--- src/rtl/greensc_pkg.sv ---
// Shared types and constants for the green-screen keyer controller.
// The GSC_CTRL_SCROLL_EN build option uses bg_next() for the background scroll.
package greensc_pkg;

  typedef enum logic [1:0] {
    StOff,
    StArmOn,
    StOn,
    StArmOff
  } gsc_state_e;

  localparam logic [8:0] HUE_MAX         = 9'd359;
  localparam logic [9:0] HUE_MOD         = 10'd360;
  localparam logic [8:0] HUE_LO_DEF      = 9'd90;
  localparam logic [8:0] HUE_HI_DEF      = 9'd150;
  localparam logic [8:0] HUE_STEP_DEF    = 9'd5;
  localparam logic [8:0] SCROLL_STEP_DEF = 9'd1;

  // Single conditional subtract: step is assumed to be below HUE_MOD.
  function automatic logic [8:0] bg_next(input logic [8:0] cur, input logic [8:0] step);
    logic [9:0] sum;
    sum = {1'b0, cur} + {1'b0, step};
    if (sum >= HUE_MOD) begin
      sum = sum - HUE_MOD;
    end
    return sum[8:0];
  endfunction

endpackage

--- src/rtl/key_edge.sv ---
// Registered rising-edge detector for an already-synchronous level input.
module key_edge (
  input  logic clk,
  input  logic rst_n,
  input  logic key,
  output logic pulse
);

  logic r_key_q;

  always_ff @(posedge clk or negedge rst_n) begin
    if (!rst_n) begin
      r_key_q <= 1'b0;
    end else begin
      r_key_q <= key;
    end
  end

  assign pulse = key & ~r_key_q;

endmodule

--- src/rtl/greensc_ctrl.sv ---
// Frame-synchronous enable and hue-window controller for the green-screen keyer.
// Define GSC_CTRL_SCROLL_EN to build the per-frame background hue scroll.
module greensc_ctrl
  import greensc_pkg::*;
#(
  parameter logic [8:0] HUE_LO_RST  = HUE_LO_DEF,
  parameter logic [8:0] HUE_HI_RST  = HUE_HI_DEF,
  parameter logic [8:0] HUE_STEP    = HUE_STEP_DEF,
  parameter logic [8:0] SCROLL_STEP = SCROLL_STEP_DEF
) (
  input  logic        clk,
  input  logic        rst_n,
  input  logic [12:0] row,
  input  logic [12:0] col,
  input  logic        key_toggle,
  input  logic        key_up,
  input  logic        key_down,
  input  logic        sel_hi,
  output logic        gsc_en,
  output logic [8:0]  hue_lo,
  output logic [8:0]  hue_hi,
  output logic [8:0]  bg_offset,
  output logic        frame_start,
  output logic        pending
);

  gsc_state_e r_state;
  gsc_state_e w_state_d;
  logic [8:0] r_sh_lo, r_sh_hi;
  logic [8:0] w_sh_lo_d, w_sh_hi_d, w_hue_lo_d, w_hue_hi_d;
  logic       w_tog, w_up_edge, w_dn_edge, w_up, w_dn, w_fs, w_en_d;
  logic [9:0] w_lo_ext, w_hi_ext, w_step_ext;
  logic [9:0] w_lo_up, w_lo_dn, w_hi_up, w_hi_dn;

  key_edge u_edge_toggle (.clk(clk), .rst_n(rst_n), .key(key_toggle), .pulse(w_tog));
  key_edge u_edge_up     (.clk(clk), .rst_n(rst_n), .key(key_up),     .pulse(w_up_edge));
  key_edge u_edge_down   (.clk(clk), .rst_n(rst_n), .key(key_down),   .pulse(w_dn_edge));

  assign w_fs = (row == 13'd0) && (col == 13'd0);
  // Simultaneous up and down edges cancel each other.
  assign w_up = w_up_edge & ~w_dn_edge;
  assign w_dn = w_dn_edge & ~w_up_edge;

  assign w_lo_ext   = {1'b0, r_sh_lo};
  assign w_hi_ext   = {1'b0, r_sh_hi};
  assign w_step_ext = {1'b0, HUE_STEP};
  assign w_lo_up    = w_lo_ext + w_step_ext;
  assign w_lo_dn    = w_lo_ext - w_step_ext;
  assign w_hi_up    = w_hi_ext + w_step_ext;
  assign w_hi_dn    = w_hi_ext - w_step_ext;

  always_comb begin
    w_sh_lo_d = r_sh_lo;
    w_sh_hi_d = r_sh_hi;
    if (w_up && !sel_hi) begin
      w_sh_lo_d = (w_lo_up > w_hi_ext) ? r_sh_hi : w_lo_up[8:0];
    end else if (w_dn && !sel_hi) begin
      w_sh_lo_d = (w_lo_ext < w_step_ext) ? 9'd0 : w_lo_dn[8:0];
    end else if (w_up && sel_hi) begin
      w_sh_hi_d = (w_hi_up > {1'b0, HUE_MAX}) ? HUE_MAX : w_hi_up[8:0];
    end else if (w_dn && sel_hi) begin
      // Floor at the lower shadow bound keeps lo <= hi.
      w_sh_hi_d = (w_hi_ext < (w_step_ext + w_lo_ext)) ? r_sh_lo : w_hi_dn[8:0];
    end
  end

  always_comb begin
    w_state_d = r_state;
    unique case (r_state)
      StOff:    if (w_tog) w_state_d = StArmOn;
      StArmOn:  if (w_tog) w_state_d = StOff; else if (w_fs) w_state_d = StOn;
      StOn:     if (w_tog) w_state_d = StArmOff;
      StArmOff: if (w_tog) w_state_d = StOn;  else if (w_fs) w_state_d = StOff;
      default:  w_state_d = StOff;
    endcase
  end

  // Commit takes the shadow as it stood before any adjust edge in the FS cycle.
  assign w_hue_lo_d = w_fs ? r_sh_lo : hue_lo;
  assign w_hue_hi_d = w_fs ? r_sh_hi : hue_hi;
  assign w_en_d     = (w_state_d == StOn) || (w_state_d == StArmOff);

  always_ff @(posedge clk or negedge rst_n) begin
    if (!rst_n) begin
      r_state     <= StOff;
      gsc_en      <= 1'b0;
      frame_start <= 1'b0;
      pending     <= 1'b0;
      hue_lo      <= HUE_LO_RST;
      hue_hi      <= HUE_HI_RST;
      r_sh_lo     <= HUE_LO_RST;
      r_sh_hi     <= HUE_HI_RST;
    end else begin
      r_state     <= w_state_d;
      gsc_en      <= w_en_d;
      frame_start <= w_fs;
      pending     <= (w_state_d == StArmOn) || (w_state_d == StArmOff) ||
                     (w_sh_lo_d != w_hue_lo_d) || (w_sh_hi_d != w_hue_hi_d);
      hue_lo      <= w_hue_lo_d;
      hue_hi      <= w_hue_hi_d;
      r_sh_lo     <= w_sh_lo_d;
      r_sh_hi     <= w_sh_hi_d;
    end
  end

`ifdef GSC_CTRL_SCROLL_EN
  always_ff @(posedge clk or negedge rst_n) begin
    if (!rst_n) begin
      bg_offset <= 9'd0;
    end else if (w_fs && w_en_d) begin
      bg_offset <= bg_next(bg_offset, SCROLL_STEP);
    end
  end
`else
  logic w_unused_scroll;
  assign w_unused_scroll = ^SCROLL_STEP;
  assign bg_offset       = 9'd0;
`endif

endmodule

--- config.mk ---
export PLATFORM = asap7
export DESIGN_NAME = greensc_ctrl
export DESIGN_NICKNAME = d
export VERILOG_FILES = /design/src/rtl/greensc_pkg.sv /design/src/rtl/key_edge.sv /design/src/rtl/greensc_ctrl.sv
export SDC_FILE = /design/constraint.sdc
export NUM_CORES = 1
export LEC_CHECK = 0
export ABC_AREA = 1
export BUFFER_PORTS_ARGS = -buffer_cell BUFx4_ASAP7_75t_R
export CORE_MARGIN = 1
export CORE_UTILIZATION = 47
export CORNER = TC
export DETAILED_ROUTE_END_ITERATION = 16
export PLACE_DENSITY = 0.69
export SLEW_MARGIN = 10
export SYNTH_ARGS = -nofsm -noshare
export SYNTH_HDL_FRONTEND = slang
export SYNTH_SLANG_ARGS = --single-unit
export TNS_END_PERCENT = 10
--- constraint.sdc ---
# times in ps, capacitances in fF
create_clock -name clk -period 420 [get_ports clk]
set_input_delay 84 -clock clk [delete_from_list [all_inputs] [get_ports clk]]
set_output_delay 84 -clock clk [all_outputs]
set_load 1 [all_outputs]
==> results of run 1 <==
-- registers in the layout (all words and copies together), names as in the netlist, 9 cells and up --
name,count
r_sh_hi,9
hue_lo,9
hue_hi,9
r_sh_lo,9
-- what timing repair did --
action / 4_1_cts / 5_1_grt
hold buffers: 0 / 0
pin swaps: 10 / 1
setup buffers: 5 / 0
gates resized for setup: 0 / 0
endpoints found under the hold margin: 0 / 0
setup endpoints to repair: 1 / 1
-- cell type report --
type / count / area (sq um) / area share, %
clock buffer: 8 / 0.9331 / 1.258
inverter: 94 / 4.141 / 5.583
multi-input combinational: 329 / 35.30 / 47.59
sequential: 43 / 16.30 / 21.98
tap: 80 / 2.333 / 3.145
tie: 52 / 2.274 / 3.067
timing repair buffer: 134 / 12.89 / 17.38
-- routing by layer --
layer	routed length [um]	up-vias	part of all wire, %	global-route usage [%]
M3	622	194	50	18.50
M7	0	-	0	0
M6	0	0	0	0
M4	102	30	8.1	2.621
M2	503	2434	40	21.04
M5	24	0	1.9	1.864
M1	-	1801	-	-
-- stage by stage --
stage | util, % | cell area [sq um] | worst slack, ps | hold slack (ps) | power, mW
final | 62.04 | 74.17 | -28.98 | 31.47 | 1.171
after floorplan | - | 60.62 | -29.17 | 57.33 | 0.8562
after global placement | 60.89 | 72.80 | -33.19 | 75.00 | 1.067
after detailed placement | 60.89 | 72.80 | -38.25 | 75.14 | 1.075
after CTS | 62.04 | 74.17 | -27.67 | 30.29 | 1.173
after global routing | 62.04 | 74.17 | -48.91 | 26.98 | 1.219
-- kinds of logic after synthesis --
| group | Yosys count |
|---|---|
| AO/OA/AOI/OAI | 117 |
| buffers and inverters | 124 |
| other | 2 |
| AND/OR/NAND/NOR | 186 |
| flip-flops | 43 |
| XOR/XNOR | 26 |
-- critical path: stages (launching register included) --
cell and delay, ps:
DFFASRHQNx1 80, NOR2x2 20, OAI21x1 34, NAND2x1 29
NAND2x2 21, NOR2x1 14, OAI21x1 19, INVx1 14
OAI21x1 10, AOI21x1 21, BUFx3 30, NAND2x1 14
NAND2x1 14, AOI21x1 21, NAND2x1 15, NAND2x1 18
NOR2x1 16, NAND2x1 14, NOR2x1 16, NAND2x2 12
-- layout by cell type, fill, tap and decap left out, drive strengths merged, types with 2 or more instances in the layout --
cell type / instances
AOI21: 49
NAND3: 9
XOR2: 26
OA21: 19
AND3: 9
OAI21: 31
AOI211: 2
AND2: 23
DFFASRHQN: 43
OR3: 2
OR4: 10
AO21: 16
BUF: 142
NOR3: 6
TIEHI: 43
TIELO: 9
NAND2: 67
NOR2: 59
INV: 94
-- power breakdown --
group	internal (mW)	switching, mW
logic	0.419	0.503
registers	0.137	0.0319
clock network	0.0398	0.0402
total	0.596	0.575
-- worst max-delay path by stage --
stage,from,endpoint,slack [ps],cells after the start
3_5_place_dp,r_sh_lo[0],pending,-38,19
4_1_cts,r_sh_lo[0],pending,-28,19
2_1_floorplan,r_sh_lo[4],pending,-29,16
5_1_grt,r_sh_lo[0],pending,-49,19
3_3_place_gp,r_sh_lo[0],pending,-33,19
6_report,r_sh_lo[0],pending,-29,19
==> summary.txt, run 1 <==
CTS
-----------------------------------------------------------------------------------------------------------------
Clock-pin slew on the worst setup and hold paths                                                            24 ps
CTS tree                                                                                                    built
Number of buffers inserted during clock tree synthesis                                                          5
Clk root buf                                                                                                BUFx4
CTS HTree Levels                                                                                                2
Clock Sink Count                                                                                               43
Max Buffers Root-to-Sink                                                                                        2
Clock Latency Late Sink                                                                                     59 ps

STA
-----------------------------------------------------------------------------------------------------------------
Setup violators final                                                                                           1
Number of pins exceeding their max-slew limit in the final report                                               0
Measured slew at the worst slew-check pin                                                                122.9 ps
Maximum frequency from static timing analysis                                                            2227 MHz
Unrepaired setup endpoints after global routing                                                               yes
Portion of the clock cycle consumed by the worst path in the final layout                                  106.9%
Final worst-path setup slack                                                                            -28.98 ps
Final hold violation count                                                                                      0
Remaining max-slew budget at the tightest pin                                                              61.60%
Layout Skew                                                                                              3.245 ps
Summed negative setup slack over all endpoints                                                          -28.98 ps
Final critical delay including setup and external delays                                                 449.0 ps

YOSYS
-----------------------------------------------------------------------------------------------------------------
Most area-hungry cell type in the Yosys netlist                                                       DFFASRHQNx1
Mean post-synth cell area                                                                            0.1173 sq um
Number of synthesized register bits                                                                            43
Most frequent cell after synthesis                                                                          INVx1
Unique masters post-synth                                                                                      28
Share of the yosys chip area belonging to registers                                                        27.92%
Post-synthesis share of cell area spent on and, or, nand and nor gates                                     30.99%
Flip-flop cell with the highest count after synthesis                                                 DFFASRHQNx1
XOR/XNOR share of the synthesized area                                                                     7.166%
Arithmetic-cell share of the synthesized area counting full adders, half adders and majority gates             0%
Dominant combinational cell family by area after synthesis                                           simple AND/OR/NAND/NOR gates
Synthesized-area fraction occupied by ao, oa, aoi and oai cells                                            22.30%
Post-Syn Area                                                                                         58.39 sq um
Top area cells in the synthesized netlist                                                            DFFASRHQNx1 (28%), AOI21x1 (9.8%), NAND2x1 (9.6%)
Synth Instances                                                                                               498
Warnings, synthesis                                                                                             1
Share of the synthesized area in the top cell type                                                         27.92%
Ranking of synthesized cells by instance count                                                       INVx1 (93), NAND2x1 (64), NOR2x1 (53)
Share of synthesized registers carrying an async set or reset                                              100.0%

DIE
-----------------------------------------------------------------------------------------------------------------
Die H                                                                                                    13.15 um
Std cell rows                                                                                                  40
Core outline area                                                                                     119.6 sq um
Chip width                                                                                               13.15 um
Starting density of the core                                                                               48.84%
Overall die area                                                                                      172.8 sq um
Ports placed on the boundary                                                                                   62

WORST HOLD PATH
-----------------------------------------------------------------------------------------------------------------
Startpoint of the most critical hold path                                                                  key_up
Hold endpoint                                                                                        u_edge_up.r_key_q
Hold Crit Class                                                                                         in -> reg
Hold Path Cell Cnt                                                                                              1

ROUTE
-----------------------------------------------------------------------------------------------------------------
DRT iter0 DRCs                                                                                                 60
Detailed Routing Iterations Pass 1                                                                              3
DRC errors left                                                                                                 0
Via Count                                                                                                    4459
Drt total wl                                                                                             1.252 mm
Post-route ant nets                                                                                             0
Via-per-instance ratio                                                                                      6.026
DR WL/cell                                                                                               1.692 um

CRITICAL PATH
-----------------------------------------------------------------------------------------------------------------
Type of element capturing the critical path                                                                  flop
Worst path arrival time                                                                                    493 ps
Required time at the endpoint of the critical path                                                         464 ps
Reg-to-reg slack, setup                                                                                    -29 ps
Nature of the critical path startpoint                                                                       flop
Worst reg2reg path startpoint                                                                          r_sh_lo[0]
Worst-path maximum fanout                                                                                       5
Worst-case reg-to-reg path depth                                                                               19
Kind of critical path                                                                                  reg -> reg
Reg2reg end                                                                                               pending

LAYOUT
-----------------------------------------------------------------------------------------------------------------
Count of inserted antenna diode cells                                                                           0
Fillers                                                                                                       648
Layout Cells excl Fill                                                                                        740
# nets final                                                                                                  691
Share of cells above drive strength 1                                                                      33.48%
Relative area change from synthesis to final layout                                                        27.02%

GRT
-----------------------------------------------------------------------------------------------------------------
GR Overflow Total                                                                                               0
Maximum number of pins on one net before global-route repair                                                   44
Global-route wire length before repair                                                                   2.036 mm
Total track usage                                                                                          9.069%
Via count of the first global-routing pass                                                                   4249

POWER AND IR DROP
-----------------------------------------------------------------------------------------------------------------
Maximum ir drop on the vdd rail                                                                        0.006061 V
P_leak                                                                                                   59.60 nW
Power per unit of standard cell area                                                                 15790 nW/um^2

PLACED DESIGN
-----------------------------------------------------------------------------------------------------------------
HPWL Detailed                                                                                            1.053 mm
Placed Cells                                                                                                  727
Final estimated routing congestion in global placement                                                     0.5774
Number of I/O port buffers                                                                                     52

RUN STATUS
-----------------------------------------------------------------------------------------------------------------
Violations in the final reports                                                                      setup timing
Result of the run                                                                                    finished with violations

FLOW RUN
-----------------------------------------------------------------------------------------------------------------
Reported max-cap violation count                                                                                0

Power figures use the tool's default switching activity.
==> run 2, diff against run 1 <==
CORE_UTILIZATION = 35   (was 47)
PLACE_DENSITY = 0.55   (was 0.69)
TNS_END_PERCENT = default   (was 10)
==> summary.txt, run 2 (synthesis results as in run 1) <==
LAYOUT
----------------------------------------------------------------------------------------
Top library cells by usage in the layout, fill and taps aside               INVx1 (92), BUFx3 (84), NAND2x1 (64)   was INVx1 (92), BUFx3 (75), NAND2x1 (64)
Commonest non-fill, non-tap cell in the layout                                     INVx1   unchanged
Layout Cells excl Fill                                                               763   was 740
Count of inserted antenna diode cells                                                  0   unchanged
Share of cells above drive strength 1                                             34.38%   was 33.48%
# nets final                                                                         700   was 691
Relative area change from synthesis to final layout                               28.94%   was 27.02%
Final core utilization                                                            46.16%   was 62.04%

CRITICAL PATH
----------------------------------------------------------------------------------------
Worst-case reg-to-reg path depth                                                      18   was 19
Kind of critical path                                                         reg -> reg   unchanged
Worst path arrival time                                                           497 ps   was 493 ps
Reg-to-reg slack, setup                                                           -34 ps   was -29 ps
Reg2reg end                                                                      pending   unchanged
Type of element capturing the critical path                                         flop   unchanged
Nature of the critical path startpoint                                              flop   unchanged
Worst-path maximum fanout                                                              5   unchanged
Required time at the endpoint of the critical path                                463 ps   was 464 ps
Worst reg2reg path startpoint                                                 r_sh_lo[0]   unchanged

WORST HOLD PATH
----------------------------------------------------------------------------------------
Hold Path Cell Cnt                                                                     1   unchanged
Startpoint of the most critical hold path                                     key_toggle   was key_up
Hold Crit Class                                                                in -> reg   unchanged
Hold endpoint                                                               u_edge_toggle.r_key_q   was u_edge_up.r_key_q

POWER AND IR DROP
----------------------------------------------------------------------------------------
Power, Total                                                                    1.192 mW   was 1.171 mW
Maximum ir drop on the vdd rail                                               0.003175 V   was 0.006061 V
P_leak                                                                          60.74 nW   was 59.60 nW
Power per unit of standard cell area                                        15830 nW/um^2   was 15790 nW/um^2

CTS
----------------------------------------------------------------------------------------
Max Buffers Root-to-Sink                                                               2   unchanged
Clk root buf                                                                       BUFx4   unchanged
CTS tree                                                                           built   unchanged
Number of hold buffers added after cts                                                 0   unchanged
CTS HTree Levels                                                                       2   unchanged
Clock Sink Count                                                                      43   unchanged
Clock-pin slew on the worst setup and hold paths                                   27 ps   was 24 ps
Clock Latency Late Sink                                                            60 ps   was 59 ps
Number of buffers inserted during clock tree synthesis                                 5   unchanged

ROUTE
----------------------------------------------------------------------------------------
Via Count                                                                           4479   was 4459
DRT iter0 DRCs                                                                        41   was 60
Post-route ant nets                                                                    0   unchanged
M2 layer wirelength in the final routing                                          564 um   was 503 um
DRC errors left                                                                        0   unchanged
M4 WL post-DR                                                                      93 um   was 102 um
DR WL/cell                                                                      1.799 um   was 1.692 um
M3 WL                                                                             685 um   was 622 um
Drt total wl                                                                    1.373 mm   was 1.252 mm
Via-per-instance ratio                                                             5.870   was 6.026
Detailed Routing Iterations Pass 1                                                     3   unchanged

STA
----------------------------------------------------------------------------------------
Unrepaired setup endpoints after global routing                                      yes   unchanged
Measured slew at the worst slew-check pin                                       127.4 ps   was 122.9 ps
Maximum frequency from static timing analysis                                   2203 MHz   was 2227 MHz
Final critical delay including setup and external delays                        454.0 ps   was 449.0 ps
Final worst-path setup slack                                                   -34.02 ps   was -28.98 ps
Remaining max-slew budget at the tightest pin                                     60.20%   was 61.60%
Number of pins exceeding their max-slew limit in the final report                      0   unchanged
Final hold violation count                                                             0   unchanged
Setup violators final                                                                  1   unchanged
Portion of the clock cycle consumed by the worst path in the final layout         108.1%   was 106.9%
Layout Skew                                                                     4.320 ps   was 3.245 ps

DIE
----------------------------------------------------------------------------------------
Starting density of the core                                                      35.80%   was 48.84%
Chip width                                                                      14.92 um   was 13.15 um
Die H                                                                           14.92 um   was 13.15 um
Core outline area                                                            163.1 sq um   was 119.6 sq um
Std cell rows                                                                         47   was 40
Overall die area                                                             222.5 sq um   was 172.8 sq um
Ports placed on the boundary                                                          62   unchanged

GRT
----------------------------------------------------------------------------------------
Total track usage                                                                 7.680%   was 9.069%
Maximum number of pins on one net before global-route repair                          44   unchanged
GR Overflow Total                                                                      0   unchanged
Via count of the first global-routing pass                                          4307   was 4249
Global-route wire length before repair                                          2.157 mm   was 2.036 mm

PLACED DESIGN
----------------------------------------------------------------------------------------
Placed Cells                                                                         749   was 727
HPWL Detailed                                                                   1.139 mm   was 1.053 mm
Number of I/O port buffers                                                            52   unchanged
Final estimated routing congestion in global placement                            0.6018   was 0.5774
Dpl ws                                                                         -45.66 ps   was -38.25 ps

RUN STATUS
----------------------------------------------------------------------------------------
Violations in the final reports                                             setup timing   unchanged
Result of the run                                                           finished with violations   unchanged

FLOW RUN
----------------------------------------------------------------------------------------
Reported max-cap violation count                                                       0   unchanged

-- run 2: cell types whose count changed in the layout (fill, tap and decap cells not counted) --
cell / change
BUFx3: +9
BUFx2: +1
BUFx8: -2
BUFx10: +1
-- run 2: metrics by stage --
stage,hold WS [ps],setup TNS (ps),cell area [sq um]
after global placement,75.52,-39.94,73.79
after floorplan,57.33,-29.17,60.62
after detailed placement,75.98,-45.66,73.79
final,31.08,-34.02,75.29
after CTS,29.41,-30.30,74.88
after global routing,26.50,-48.05,75.29
-- run 2: cell type report --
| cell class | instances | area (sq um) |
|---|---|---|
| inverter | 94 | 4.141 |
| tie | 52 | 2.274 |
| fill | 877 | 87.80 |
| timing repair buffer | 143 | 13.68 |
| multi-input combinational | 329 | 35.30 |
| sequential | 43 | 16.30 |
| tap | 94 | 2.741 |
| clock buffer | 8 | 0.8602 |
-- run 2: critical path, cell delays in order, from the launching register on --
cell	delay, ps
DFFASRHQNx1	76
NOR2x2	18
OAI21x1	36
NAND2x1	26
NAND2x2	23
NOR2x1	15
OAI21x1	20
AOI21x1	13
OAI21x1	35
BUFx6f	30
OAI21x1	11
OAI21x1	23
BUFx3	24
AOI21x1	10
NAND2x1	15
NOR2x1	14
NAND2x1	14
NOR2x1	16
NAND2x2	12
-- run 2: worst max-delay path by stage --
stage | start | end | slack, ps | depth (start not counted)
final | r_sh_lo[0] | pending | -34 | 18
after global routing | r_sh_lo[0] | pending | -48 | 18
after CTS | r_sh_lo[0] | pending | -30 | 17
after detailed placement | r_sh_lo[0] | pending | -46 | 17
after global placement | r_sh_lo[0] | pending | -40 | 16
after floorplan | r_sh_lo[4] | pending | -29 | 16
-- run 2: per-layer routing --
layer	GRT usage, %	vias to the layer above	share of wire, %
M1	-	1818	-
M2	17.31	2475	41
M3	15.92	159	50
M4	2.194	27	6.8
M5	1.771	0	2.1
M6	0	0	0
M7	0	-	0
-- run 2: power breakdown --
part / switching (mW) / leakage (nW) / internal (mW) / total [mW]
Clock: 0.0413 / 1.04 / 0.0362 / 0.0775
Sequential: 0.0300 / 7.30 / 0.137 / 0.167
Combinational: 0.516 / 52.4 / 0.431 / 0.947
-- run 2: repair_timing --
item | in CTS | in global routing
resized for setup | 0 | 2
gates cloned | 0 | 1
pin swaps | 3 | 12
setup buffers | 2 | 3
setup endpoints to repair | 1 | 1
